===== src/rtl/vc_pkg.sv =====
// ----------------------------------------------------------------------------
// vc_pkg
// Shared definitions for the virtual-channel arbiter and its output stage:
//   - arb_state_e        : arbiter FSM states (which VC, if any, was popped)
//   - GNT_NONE/VC0/VC1   : one-hot {VC1,VC0} grant encodings
//   - DATA_WIDTH_DEFAULT : default FIFO word width
// ----------------------------------------------------------------------------
package vc_pkg;

    localparam int DATA_WIDTH_DEFAULT = 6;

    typedef enum logic [1:0] {
        IDLE  = 2'd0,
        SERV0 = 2'd1,
        SERV1 = 2'd2
    } arb_state_e;

    localparam logic [1:0] GNT_NONE = 2'b00;
    localparam logic [1:0] GNT_VC0  = 2'b01;
    localparam logic [1:0] GNT_VC1  = 2'b10;

endpackage


===== src/rtl/vc_out_stage.sv =====
// ----------------------------------------------------------------------------
// vc_out_stage
// Push/mux stage toward the downstream FIFO. The pop select arrives already
// registered (it is the arbiter FSM state, which records the VC popped in the
// previous cycle), and the VC FIFOs present their read data exactly one cycle
// after the pop, so the push strobe, grant and data all line up here without
// a second register. Outputs are forced to zero while reset is asserted so an
// in-flight word is dropped rather than pushed.
//
// Ports:
//   reset        in   synchronous active-low reset (used here as a push gate)
//   served_i     in   registered pop select (IDLE / SERV0 / SERV1)
//   vc0_data_i   in   VC0 FIFO read data
//   vc1_data_i   in   VC1 FIFO read data
//   out_push_o   out  downstream write enable
//   out_data_o   out  downstream write data, zero when not pushing
//   grant_o      out  one-hot {VC1,VC0} of the word being pushed
// ----------------------------------------------------------------------------
module vc_out_stage
    import vc_pkg::*;
#(
    parameter int DATA_WIDTH = DATA_WIDTH_DEFAULT
) (
    input  logic                  reset,
    input  arb_state_e            served_i,
    input  logic [DATA_WIDTH-1:0] vc0_data_i,
    input  logic [DATA_WIDTH-1:0] vc1_data_i,
    output logic                  out_push_o,
    output logic [DATA_WIDTH-1:0] out_data_o,
    output logic [1:0]            grant_o
);

    always_comb begin
        grant_o    = GNT_NONE;
        out_data_o = '0;
        if (reset) begin
            case (served_i)
                SERV0: begin
                    grant_o    = GNT_VC0;
                    out_data_o = vc0_data_i;
                end
                SERV1: begin
                    grant_o    = GNT_VC1;
                    out_data_o = vc1_data_i;
                end
                default: begin
                    grant_o    = GNT_NONE;
                    out_data_o = '0;
                end
            endcase
        end
    end

    assign out_push_o = (grant_o != GNT_NONE);

endmodule


===== src/rtl/vc_arbiter.sv =====
// ----------------------------------------------------------------------------
// vc_arbiter
// Drains two virtual-channel FIFOs into one downstream FIFO. VC0 has strict
// priority; after MAX_VC0_BURST consecutive VC0 pops while VC1 is waiting,
// one VC1 word is forced through. Pops are combinational; the matching push
// follows one cycle later through vc_out_stage.
//
// Optional build macro: VC_ARBITER_STATS_EN adds per-channel push counters
// (vc0_grant_cnt, vc1_grant_cnt) and a starve_event pulse.
//
// Ports:
//   clk, reset        clock; synchronous active-low reset
//   vc0_empty/vc1_empty  VC FIFO empty flags
//   vc0_data/vc1_data    VC FIFO read data (valid the cycle after a pop)
//   out_full, out_almost_full  downstream FIFO status
//   vc0_pop/vc1_pop      VC FIFO read enables
//   out_push, out_data   downstream write enable / data
//   grant                one-hot {VC1,VC0} of the word pushed this cycle
//   vc0_grant_cnt, vc1_grant_cnt, starve_event  (stats build only)
// ----------------------------------------------------------------------------
module vc_arbiter
    import vc_pkg::*;
#(
    parameter int DATA_WIDTH    = DATA_WIDTH_DEFAULT,
    parameter int MAX_VC0_BURST = 4,
    parameter int BURST_CNT_W   = 4
) (
    input  logic                  clk,
    input  logic                  reset,
    input  logic                  vc0_empty,
    input  logic                  vc1_empty,
    input  logic [DATA_WIDTH-1:0] vc0_data,
    input  logic [DATA_WIDTH-1:0] vc1_data,
    input  logic                  out_full,
    input  logic                  out_almost_full,
    output logic                  vc0_pop,
    output logic                  vc1_pop,
    output logic                  out_push,
    output logic [DATA_WIDTH-1:0] out_data,
    output logic [1:0]            grant
`ifdef VC_ARBITER_STATS_EN
    ,
    output logic [15:0]           vc0_grant_cnt,
    output logic [15:0]           vc1_grant_cnt,
    output logic                  starve_event
`endif
);

    localparam logic [BURST_CNT_W-1:0] BURST_MAX = BURST_CNT_W'(MAX_VC0_BURST);

    arb_state_e             state_q, state_d;
    logic [BURST_CNT_W-1:0] burst_q, burst_d;
    logic                   pop_ok;
    logic                   vc0_allowed;

    // Stop popping one entry early: the push trails the pop by a cycle and
    // the downstream count only moves after that push.
    assign pop_ok      = !out_full && !out_almost_full;
    assign vc0_allowed = vc1_empty || (burst_q < BURST_MAX);

    always_comb begin
        state_d = IDLE;
        if (!reset) begin
            state_d = IDLE;
        end else if (!pop_ok) begin
            state_d = IDLE;
        end else if (!vc0_empty && vc0_allowed) begin
            state_d = SERV0;
        end else if (!vc1_empty) begin
            state_d = SERV1;
        end else begin
            state_d = IDLE;
        end
    end

    assign vc0_pop = (state_d == SERV0);
    assign vc1_pop = (state_d == SERV1);

    // The burst count only measures VC0 pops that VC1 had to wait through;
    // a stall holds it so backpressure cannot reset the fairness window.
    always_comb begin
        burst_d = burst_q;
        if (vc1_pop || vc1_empty) begin
            burst_d = '0;
        end else if (vc0_pop && (burst_q < BURST_MAX)) begin
            burst_d = burst_q + 1'b1;
        end
    end

    always_ff @(posedge clk) begin
        if (!reset) begin
            state_q <= IDLE;
            burst_q <= '0;
        end else begin
            state_q <= state_d;
            burst_q <= burst_d;
        end
    end

    vc_out_stage #(
        .DATA_WIDTH (DATA_WIDTH)
    ) u_out_stage (
        .reset      (reset),
        .served_i   (state_q),
        .vc0_data_i (vc0_data),
        .vc1_data_i (vc1_data),
        .out_push_o (out_push),
        .out_data_o (out_data),
        .grant_o    (grant)
    );

`ifdef VC_ARBITER_STATS_EN
    logic [15:0] vc0_cnt_q, vc0_cnt_d;
    logic [15:0] vc1_cnt_q, vc1_cnt_d;

    always_comb begin
        vc0_cnt_d = vc0_cnt_q;
        vc1_cnt_d = vc1_cnt_q;
        if (out_push && (grant == GNT_VC0)) begin
            vc0_cnt_d = vc0_cnt_q + 16'd1;
        end
        if (out_push && (grant == GNT_VC1)) begin
            vc1_cnt_d = vc1_cnt_q + 16'd1;
        end
    end

    always_ff @(posedge clk) begin
        if (!reset) begin
            vc0_cnt_q <= '0;
            vc1_cnt_q <= '0;
        end else begin
            vc0_cnt_q <= vc0_cnt_d;
            vc1_cnt_q <= vc1_cnt_d;
        end
    end

    assign vc0_grant_cnt = vc0_cnt_q;
    assign vc1_grant_cnt = vc1_cnt_q;
    // VC1 winning while VC0 still has data can only be the burst limit.
    assign starve_event  = vc1_pop && !vc0_empty;
`endif

endmodule


===== config.mk =====
export PLATFORM = asap7
export DESIGN_NAME = vc_arbiter
export DESIGN_NICKNAME = d
export VERILOG_FILES = /design/src/rtl/vc_pkg.sv /design/src/rtl/vc_out_stage.sv /design/src/rtl/vc_arbiter.sv
export SDC_FILE = /design/constraint.sdc
export NUM_CORES = 1
export LEC_CHECK = 0
export BUFFER_PORTS_ARGS = -buffer_cell BUFx4_ASAP7_75t_R
export CAP_MARGIN = 40
export CORE_AREA = 1 1 5.1 5.3
export CORNER = BC
export CTS_CLUSTER_SIZE = 40
export DETAILED_ROUTE_END_ITERATION = 8
export DIE_AREA = 0 0 6.1 6.3
export GPL_ROUTABILITY_DRIVEN = 0
export PLACE_DENSITY = 0.78
export SLEW_MARGIN = 10
export SYNTH_ARGS = -nofsm -noshare
export SYNTH_HDL_FRONTEND = slang
export SYNTH_SLANG_ARGS = --single-unit

===== constraint.sdc =====
# times in ps, capacitances in fF
create_clock -name clk -period 155 [get_ports clk]
set_clock_uncertainty 20 [all_clocks]
set_input_delay 23.25 -clock clk [delete_from_list [all_inputs] [get_ports clk]]
set_output_delay 23.25 -clock clk [all_outputs]
set_load 10 [all_outputs]

== After elaboration in Yosys (flattened, before gate mapping) ==
Cells that the tools add are included.

* Bits in registers: 6
* Bits of input ports: 18
* Output and inout bits: 11
* Word-level logic and storage cells: 27

* Add/sub/neg operators: 1
* Order comparisons: 1
* Eq/ne operators: 4
* Muxes and demuxes: 8
* Bitwise gates (word level): 1
* Reduce and logical (&&, ||, !) cells: 10

{| class="wikitable"
|+ Operator list
! cell !! count
|-
| $pmux 6 s2 || 1
|-
| $mux 2 || 5
|-
| $mux 6 || 1
|-
| $add 4x1->4 const B || 1
|-
| $eq 2x1->1 const B || 2
|-
| $eq 2x2->1 const B || 2
|-
| $lt 4x3->1 const B || 1
|-
| $pmux 2 s2 || 1
|-
| $logic_and 1x1->1 || 3
|-
| $logic_not 1->1 || 3
|-
| $logic_or 1x1->1 || 2
|-
| $reduce_bool 2->1 || 1
|-
| $reduce_or 2->1 || 1
|-
| $not 1->1 || 1
|}

== Depth between registers and ports, before layout ==
Gate-level depths: netlist of run 1.

* Depth after elaboration: 9
* Gate-level depth with buffers: 4

== Cells and area by module ==
From an unflattened synthesis of run 1, not the netlist that was laid out.

* Cells, all modules: 52
* Area total of the unflattened synthesis: 6.022 um2

{| class="wikitable"
|+ Modules (own cells, without submodules)
! module !! times used !! cells an instance !! area an instance (um2) !! sequential area each (um2)
|-
| vc_arbiter || 1 || 32 || 4.053 || 1.750
|-
| vc_out_stage || 1 || 20 || 1.968 || 0.000
|}

== Worst setup path before layout of run 1 ==
Ideal clock, no wire load.

* Path type: flip-flop to output port
* Start point: register state_q[1]
* End point: output out_data[0]
* Arrival time: 131.0 ps
* Required time: 111.8 ps
* Path slack: -19.3 ps
* Stages on the path, launching flop included: 5
* Path buffers: 1
* Cells stage by stage: DFFHQNx1 INVx1 AND3x1 BUFx3 AO22x1

* Word-level cells in the longest chain between the ends: 3
* Elaborated cells on any way between the ends: 4
* Classes of those cells: eq/ne (2); mux (2)

{| class="wikitable"
|+ Ends and longest elaborated chain
! what !! line !! RTL
|-
| start, declared || vc_arbiter.sv:51 || <nowiki>arb_state_e state_q, state_d;</nowiki>
|-
| start signal, assigned || vc_arbiter.sv:95 || <nowiki>state_q <= state_d;</nowiki>
|-
| $eq 2x2->1 or $eq 2x1->1 (tied branches) || vc_out_stage.sv:37 || <nowiki>case (served_i)</nowiki>
|-
| $pmux 6 s2 * || vc_out_stage.sv:37 ||
|-
| $mux 6 * || vc_out_stage.sv:36 || <nowiki>if (reset) begin</nowiki>
|-
| end, declared || vc_arbiter.sv:39 || <nowiki>output logic [DATA_WIDTH-1:0] out_data,</nowiki>
|}

Every way passes the cells marked *; elsewhere a longest branch is shown, timed or not.

== Worst setup path after layout of run 1 ==
* Start point: register state_q[0]
* End point: output out_data[5]

Same word-level chain as after synthesis.

==> results of run 1 <==
## critical path, delay by kind of cell (launching register included)
kind            cells  cell delay, ps
compound gates      1              19
buf+inv             2              27
flops               1              39
simple gates        1              25
## cell families after synthesis
group / Yosys count / share of synthesized area (%)
AND/OR/NAND/NOR: 19 / 34.58
AO/OA/AOI/OAI: 10 / 22.79
buffers and inverters: 7 / 7.239
flip-flops: 6 / 32.17
XOR/XNOR: 1 / 3.217
## synthesized netlist by cell type (2+ instances only)
master	instances	area (um^2)
AO22x1	6	0.7873
DFFHQNx1	6	1.750
NOR2x1	6	0.5249
INVx1	5	0.2187
AND3x1	4	0.3499
AND2x4	2	0.2916
AND4x1	2	0.2041
BUFx3	2	0.1750
NAND2x1	2	0.1750
## registers in the layout, indices dropped and copies added, names as in the netlist
signal   count
state_q      2
burst_q      4
## metrics by stage
step | instances | utilization [%] | power (mW) | TNS [ps]
after floorplan | 43 | - | 0.07858 | -3.593
after global placement | 104 | 59.11 | 0.1022 | -52.41
after detailed placement | 104 | 59.11 | 0.1024 | -60.95
after CTS | 108 | 66.04 | 0.1509 | -238.9
after global routing | 110 | 69.24 | 0.1555 | -308.2
final | 110 | 69.24 | 0.1520 | -267.7
## report_power, final
part / switching, mW / total (mW) / internal (mW)
Combinational: 0.0193 / 0.0460 / 0.0267
Clock: 0.0203 / 0.0459 / 0.0257
Sequential: 0.000512 / 0.0600 / 0.0595
Total: 0.0401 / 0.152 / 0.112
## routing by layer
layer,global-route usage [%],wire length [um],share of wire (%),up-vias
M1,-,-,-,222
M4,3.899,23,15,6
M5,2.612,4,2.7,0
M7,0,0,0,-
M6,0,0,0,0
M3,9.032,66,44,38
M2,8.607,55,37,256
## worst max-delay path by stage
stage,startpoint,endpoint,slack [ps],depth (start not counted)
finish,state_q[0],out_data[5],-27,4
detailed placement,burst_q[2],vc1_pop,-9,4
global placement,burst_q[2],vc1_pop,-7,4
CTS,burst_q[3],vc1_pop,-28,4
global route,burst_q[2],vc1_pop,-31,4
floorplan,burst_q[3],vc0_pop,-2,3
## layout make-up
class	instances	area (um^2)	share of cell area (%)
tap	30	0.8748	7.702
sequential	6	1.750	15.40
timing repair buffer	36	4.564	40.18
inverter	5	0.2187	1.926
clock buffer	3	0.2187	1.926
multi-input combinational	30	3.732	32.86
## what timing repair did
action / 4_1_cts / 5_1_grt
resized for setup: 27 / 4
setup buffers: 1 / 2
cloned: 0 / 0
pin swaps: 9 / 2
endpoints found under the setup margin: 11 / 11
==> qor.csv, run 1 <==
stage;metric;value;unit
power;ir_drop;2.967;mV
timing;rsz0062_at_grt;true;
critical_path;regToRegEndpoint;burst_q[2];
placement;port_buffers;28;
clock_network;ctsHtreeMaxLevel;1;
timing;worst_pin_slew;32.21;ps
route;avgViaCountPerCell;4.745;
timing;hold_ws;3.849;ps
clock_network;clock_path_buffers;2;
grt;gr-total-overflow;0;
critical_path;worst_ep_required_time;112;ps
placement;post_dp_cell_area;9.696;um^2
timing;post-route-period-util;117.5;%
synth;async_flop_share;0;%
floorplanning;num_rows;15;
hold_path;min-delay-start;vc1_empty;
critical_path;path_class;flip-flop to output port;
finish;final_common_cell;BUFx4;
placement;dp_slack;-8.890;ps
finish;fin_nets;100;
critical_path;critPathSlowestCell;DFFHQNx1;
clock_network;path_clk_slew;9;ps
timing;finalSetupViolCount;11;
grt;gr-usage-all-layers;4.867;%
finish;areaGrowthSynthToFinish;108.9;%
critical_path;crit_arrival;139;ps
timing;setup_slack;-27.16;ps
route;routed_wl;149;um
clock_network;cts_made_buffers;3;
grt;grt_pass1_vias;558;
clock_network;clk_latency;26;ps
clock_network;cts.sinks;6;
timing;timing.fmax;5490;MHz
route;vias;522;
clock_network;cts_root_buffer;BUFx2;
status;violations;setup timing;
status;outcome;finished with violations;
route;drc;0;
power;leakagePower;9.059;nW
timing;period_needed;182.2;ps
finish;num_antenna_cells;0;
hold_path;whs_endpoint;state_q[1];
route;drtPass1Iterations;2;
floorplanning;core_area;16.40;um^2
grt;grt_pass1_wl;225;um
synth;synth.avg_cell_area;0.1265;um^2
synth;synthesis.nets;61;
power;power_density;13380;nW/um^2
timing;slew_headroom;89.94;%
synth;yosysUniqueCellTypes;17;
clock_network;cts_tree;done;
finish;final_cell_mix;BUFx4 (17), BUFx6f (11), NOR2x1 (6), AO22x2 (6), DFFHQNx1 (6);
critical_path;start_kind;flip-flop;
floorplanning;die_area;38.43;um^2
finish;final_area;11.36;um^2
synth;synth_warnings;1;
timing;hold_violations;0;
critical_path;reg2regPathDepth;5;
synth;synth-seq-area-share;32.17;%
synth;syn-instance-count;43;
floorplanning;die_x;6.100;um
placement;hpwl;120.9;um
floorplanning;io_pins;29;
synth;synth_seq_cells;6;
hold_path;hold_depth;3;
finish;final_layout_size_suffix_gt1_share;67.50;%
floorplanning;die_y;6.300;um
finish;fillers;89;
hold_path;worstHoldPathType;input pin to flip-flop;
critical_path;cp_max_fo;8;
grt;grt_max_degree;9;
critical_path;cp-end-kind;output port;
critical_path;cpPeakStageDelay;39;ps
route;ant_nets;0;
run;drv_cap;0;
critical_path;path_cells;INVx1 > AND3x4 > AO22x2 > BUFx6f;
floorplanning;start_util;33.15;%
clock_network;cts_hold_buffers;0;
synth;synth-main-ff-cell;DFFHQNx1;
critical_path;r2r-start;burst_q[3];
timing;slew_violations;0;
route;drt_iter0_markers;11;
synth;netlist_area;5.438;um^2
critical_path;r2r_slack;6;ps
route;wl_per_cell;1.355;um
Note: power is estimated with default switching activity, not from simulation.
==> run 2, diff against run 1 <==
CELL_PAD_IN_SITES_DETAIL_PLACEMENT = 1   (was not set)
CELL_PAD_IN_SITES_GLOBAL_PLACEMENT = 1   (was not set)
CORE_AREA = not set   (was 1 1 5.1 5.3)
CORE_UTILIZATION = 29   (was not set)
DIE_AREA = not set   (was 0 0 6.1 6.3)
PLACE_DENSITY = 0.89   (was 0.78)
==> qor.csv, run 2 (synthesized netlist as in run 1, its figures left out) <==
stage;metric;value;unit
power;ir_drop;3.098;mV
timing;post-route-period-util;118.7;%
critical_path;r2r_slack;9;ps
timing;rsz0062_at_grt;true;
clock_network;clock_path_buffers;2;
clock_network;cts_made_buffers;3;
route;vias;523;
critical_path;path_depth;4;
grt;gr-usage-all-layers;5.419;%
finish;num_antenna_cells;0;
grt;grt_pass1_vias;554;
placement;port_buffers;28;
clock_network;cts_tree;done;
floorplanning;core_area;17.28;um^2
route;routed_wl;182;um
finish;fin_nets;103;
critical_path;start_kind;flip-flop;
critical_path;cpPeakStageDelay;41;ps
critical_path;critPathLaunch;burst_q[2];
floorplanning;io_pins;29;
floorplanning;die_area;40.07;um^2
floorplanning;die_y;6.330;um
grt;grt_max_degree;9;
route;avgViaCountPerCell;4.628;
critical_path;cpLargestDelayFamily;simple AND/OR/NAND/NOR gates;
power;leakagePower;9.259;nW
clock_network;ctsHtreeMaxLevel;1;
status;outcome;finished with violations;
placement;post_dp_cell_area;9.871;um^2
critical_path;crit_arrival;141;ps
timing;hold_violations;0;
finish;reg_top3;burst_q x4, state_q x2;
critical_path;regToRegEndpoint;burst_q[1];
floorplanning;start_util;31.48;%
route;wl_per_cell;1.611;um
critical_path;reg2regPathDepth;5;
critical_path;path_class;flip-flop to output port;
critical_path;critPathSlowestCell;DFFHQNx1;
route;drtPass1Iterations;2;
route;ant_nets;0;
finish;final_common_cell;BUFx4;
critical_path;cp-end-kind;output port;
timing;finalSetupViolCount;11;
power;power_density;13350;nW/um^2
critical_path;path_cells;AND2x4 > OAI21x1 > AND3x4 > BUFx6f;
timing;slew_violations;0;
critical_path;cp_max_fo;4;
status;violations;setup timing;
floorplanning;die_x;6.330;um
critical_path;endpoint;vc1_pop;
placement;hpwl;142.6;um
timing;setup_slack;-28.96;ps
finish;largest_register_ffs;4;
critical_path;worst_ep_required_time;112;ps
finish;final_area;11.50;um^2
finish;final_util;66.58;%
timing;period_needed;184.0;ps
critical_path;r2r-start;burst_q[2];
route;drt_iter0_markers;5;
grt;grt_pass1_wl;276;um
route;drc;0;
finish;largest_register;burst_q;
timing;slew_headroom;89.51;%
clock_network;clk_latency;26;ps
finish;fillers;133;
timing;worst_pin_slew;33.58;ps
timing;hold_ws;8.810;ps
finish;areaGrowthSynthToFinish;111.5;%
power;finalPower;153.6;uW
hold_path;worstHoldPathType;input pin to flip-flop;
grt;gr-total-overflow;0;
floorplanning;num_rows;15;
finish;final_layout_size_suffix_gt1_share;68.67;%
run;drv_cap;0;
timing;timing.fmax;5436;MHz
hold_path;hold_depth;4;
clock_network;cts.sinks;6;
clock_network;path_clk_slew;10;ps
critical_path;critPathBufInv;1;
finish;final_cell_mix;BUFx4 (17), BUFx6f (12), BUFx3 (8);
clock_network;cts_root_buffer;BUFx2;
run 2: worst min path at each step:
| stage | from | slack (ps) | to |
|---|---|---|---|
| global placement | burst_q[1] | 26 | burst_q[1] |
| floorplan | reset | 10 | state_q[0] |
| detailed placement | burst_q[1] | 27 | burst_q[1] |
| CTS | out_almost_full | 9 | state_q[0] |
| global route | out_almost_full | 9 | state_q[0] |
| finish | out_almost_full | 9 | state_q[0] |
run 2: report_power, final:
| group | internal [mW] | leakage, nW | total (mW) | switching (mW) |
|---|---|---|---|---|
| clock network | 0.0257 | 0.130 | 0.0470 | 0.0213 |
| registers | 0.0595 | 0.988 | 0.0600 | 0.000513 |
| logic | 0.0268 | 8.14 | 0.0466 | 0.0198 |
| total | 0.112 | 9.26 | 0.154 | 0.0417 |
run 2: per-layer routing:
metal / share of wire (%) / vias up / global-route usage, % / routed length, um
M2: 41 / 257 / 11.82 / 75
M5: 2.7 / 0 / 1.581 / 5
M6: 0 / 0 / 0 / 0
M4: 7.7 / 5 / 2.371 / 14
M7: 0 / - / 0 / 0
M1: - / 228 / - / -
M3: 48 / 33 / 10.63 / 87
run 2: final cells by class:
type / count / area (um^2) / share of cell area [%]
well taps: 30 / 0.8748 / 7.605
clock buffers: 3 / 0.2187 / 1.901
flip-flops and latches: 6 / 1.750 / 15.21
repair buffers: 39 / 4.709 / 40.94
inverters: 5 / 0.2187 / 1.901
multi-input cells: 30 / 3.732 / 32.45
run 2: repair_timing:
item                                    4_1_cts  5_1_grt
pin swaps                                     9        2
setup buffers                                 1        3
endpoints found under the setup margin       11       11
hold buffers                                  0        0
resized for setup                            26        4
run 2: worst reg2reg max path, stage by stage, from the launching register on:
cell and delay (ps):
DFFHQNx1 41, AND2x4 18, BUFx3 13, AND4x1 25, XOR2x1 18, NOR2x1 8
run 2: through the flow:
step           setup slack [ps]  setup TNS (ps)  std cells
2_1_floorplan            -1.505          -3.593         43
3_3_place_gp             -8.060          -62.69        106
3_5_place_dp             -9.754          -73.57        106
4_1_cts                  -28.71          -247.6        110
5_1_grt                  -32.97          -318.8        113
6_report                 -28.96          -272.8        113
==> run 3, diff against run 2 <==
PLACE_DENSITY = not set   (was 0.89)
PLACE_DENSITY_LB_ADDON = 0.15   (was not set)
==> qor.csv, run 3 (synthesized netlist as in run 1, its figures left out) <==
stage;metric;value;unit
route;vias;607;
finish;fin_nets;104;
finish;largest_register_ffs;4;
critical_path;path_cells;INVx1 > AND3x4 > AO22x2 > BUFx6f;
placement;hpwl;150.9;um
placement;dp_slack;-10.86;ps
run;drv_cap;0;
timing;period_needed;183.9;ps
route;routed_wl;192;um
clock_network;cts_tree;done;
grt;gr-total-overflow;0;
grt;grt_pass1_vias;620;
power;finalPower;155.3;uW
route;drc;0;
critical_path;cp-end-kind;output port;
finish;num_antenna_cells;0;
power;power_density;13870;nW/um^2
clock_network;path_clk_slew;10;ps
route;avgViaCountPerCell;5.325;
timing;setup_slack;-28.87;ps
route;drt_iter0_markers;0;
finish;final_common_cell;BUFx4;
timing;hold_violations;0;
critical_path;cp_max_fo;8;
timing;rsz0062_at_grt;true;
floorplanning;num_rows;15;
timing;slew_violations;0;
clock_network;cts.sinks;6;
status;violations;setup timing;
power;p_int;112.5;uW
floorplanning;die_area;40.07;um^2
timing;finalSetupViolCount;11;
route;ant_nets;0;
floorplanning;io_pins;29;
floorplanning;die_y;6.330;um
critical_path;crit_arrival;141;ps
critical_path;r2r_slack;5;ps
power;p_sw_share;27.54;%
power;power.net_switching;42.76;uW
clock_network;cts_root_buffer;BUFx2;
floorplanning;core_area;17.28;um^2
finish;largest_register;burst_q;
clock_network;clk_latency;27;ps
clock_network;clock_path_buffers;2;
power;pwr-share-clk;30.9;%
finish;reg_top3;burst_q x4, state_q x2;
route;wl_per_cell;1.684;um
grt;gr-usage-all-layers;6.390;%
power;seqPwrFrac;38.6;%
timing;slew_headroom;89.08;%
finish;fillers;145;
power;ir_drop;3.094;mV
floorplanning;start_util;31.48;%
grt;grt_max_degree;9;
critical_path;start_kind;flip-flop;
power;p_comb_share;30.4;%
finish;final_util;64.81;%
timing;setup_total_negative_slack;-276.3;ps
placement;port_buffers;28;
finish;final_cell_mix;BUFx4 (18), BUFx6f (11), BUFx3 (11);
critical_path;worst_ep_required_time;112;ps
critical_path;critPathSlowestCell;DFFHQNx1;
status;outcome;finished with violations;
timing;worst_pin_slew;34.95;ps
timing;timing.fmax;5438;MHz
floorplanning;die_x;6.330;um
critical_path;path_class;flip-flop to output port;
timing;post-route-period-util;118.6;%
power;leakagePower;8.598;nW
grt;grt_pass1_wl;306;um
route;drtPass1Iterations;1;
hold_path;worstHoldPathType;input pin to flip-flop;
clock_network;ctsHtreeMaxLevel;1;
finish;areaGrowthSynthToFinish;105.9;%
critical_path;cpPeakStageDelay;40;ps
timing;hold_ws;14.35;ps
finish;final_layout_size_suffix_gt1_share;69.05;%
clock_network;cts_made_buffers;3;
## run 3: stage by stage
step,instances,instance area [um^2]
2_1_floorplan,43,5.759
4_1_cts,114,11.20
5_1_grt,114,11.20
6_report,114,11.20
3_5_place_dp,109,10.13
3_3_place_gp,109,10.13
## run 3: layer usage
layer / global-route usage, % / up-vias / wire (um)
M6: 0 / 0 / 0
M3: 11.49 / 44 / 86
M2: 13.41 / 314 / 78
M7: 0 / - / 0
M4: 3.505 / 18 / 17
M1: - / 231 / -
M5: 3.161 / 0 / 9
## run 3: path summary, 6_finish.rpt
path                            startpoint     endpoint  cells past startpoint
worst max register to register  burst_q[2]   burst_q[3]                      5
worst min-delay path             vc1_empty   state_q[1]                      4
worst max-delay path            state_q[0]  out_data[5]                      4
worst min register to register  burst_q[1]   burst_q[1]                      2
## run 3: power by group through the flow
| stage | combinational (mW) | sequential, mW | clock [mW] |
|---|---|---|---|
| 6_report | 0.0472 | 0.0600 | 0.0480 |
| 2_1_floorplan | 0.0172 | 0.0614 | 0 |
| 5_1_grt | 0.0485 | 0.0599 | 0.0527 |
| 3_5_place_dp | 0.0440 | 0.0615 | 0 |
| 4_1_cts | 0.0472 | 0.0600 | 0.0493 |
| 3_3_place_gp | 0.0438 | 0.0614 | 0 |
## run 3: what timing repair did
item                                   in CTS  in global routing
hold buffers                                0                  0
setup buffers                               2                  0
endpoints found under the hold margin       0                  0
setup endpoints to repair                  11                 11
pin swaps                                   4                  2
resized for setup                          24                  0
## run 3: area by class of cell
type                       instances  area [um^2]  share of cell area (%)
sequential                         6        1.750                   15.63
multi-input combinational         30        3.732                   33.33
clock buffer                       3       0.2187                   1.953
tap                               30       0.8748                   7.813
inverter                           5       0.2187                   1.953
timing repair buffer              40        4.403                   39.32
## run 3: worst max-delay path, delay by kind of cell (launching register included)
| family | cells | cell delay (ps) |
|---|---|---|
| compound gates | 1 | 22 |
| flops | 1 | 40 |
| simple gates | 1 | 23 |
| buf+inv | 2 | 25 |
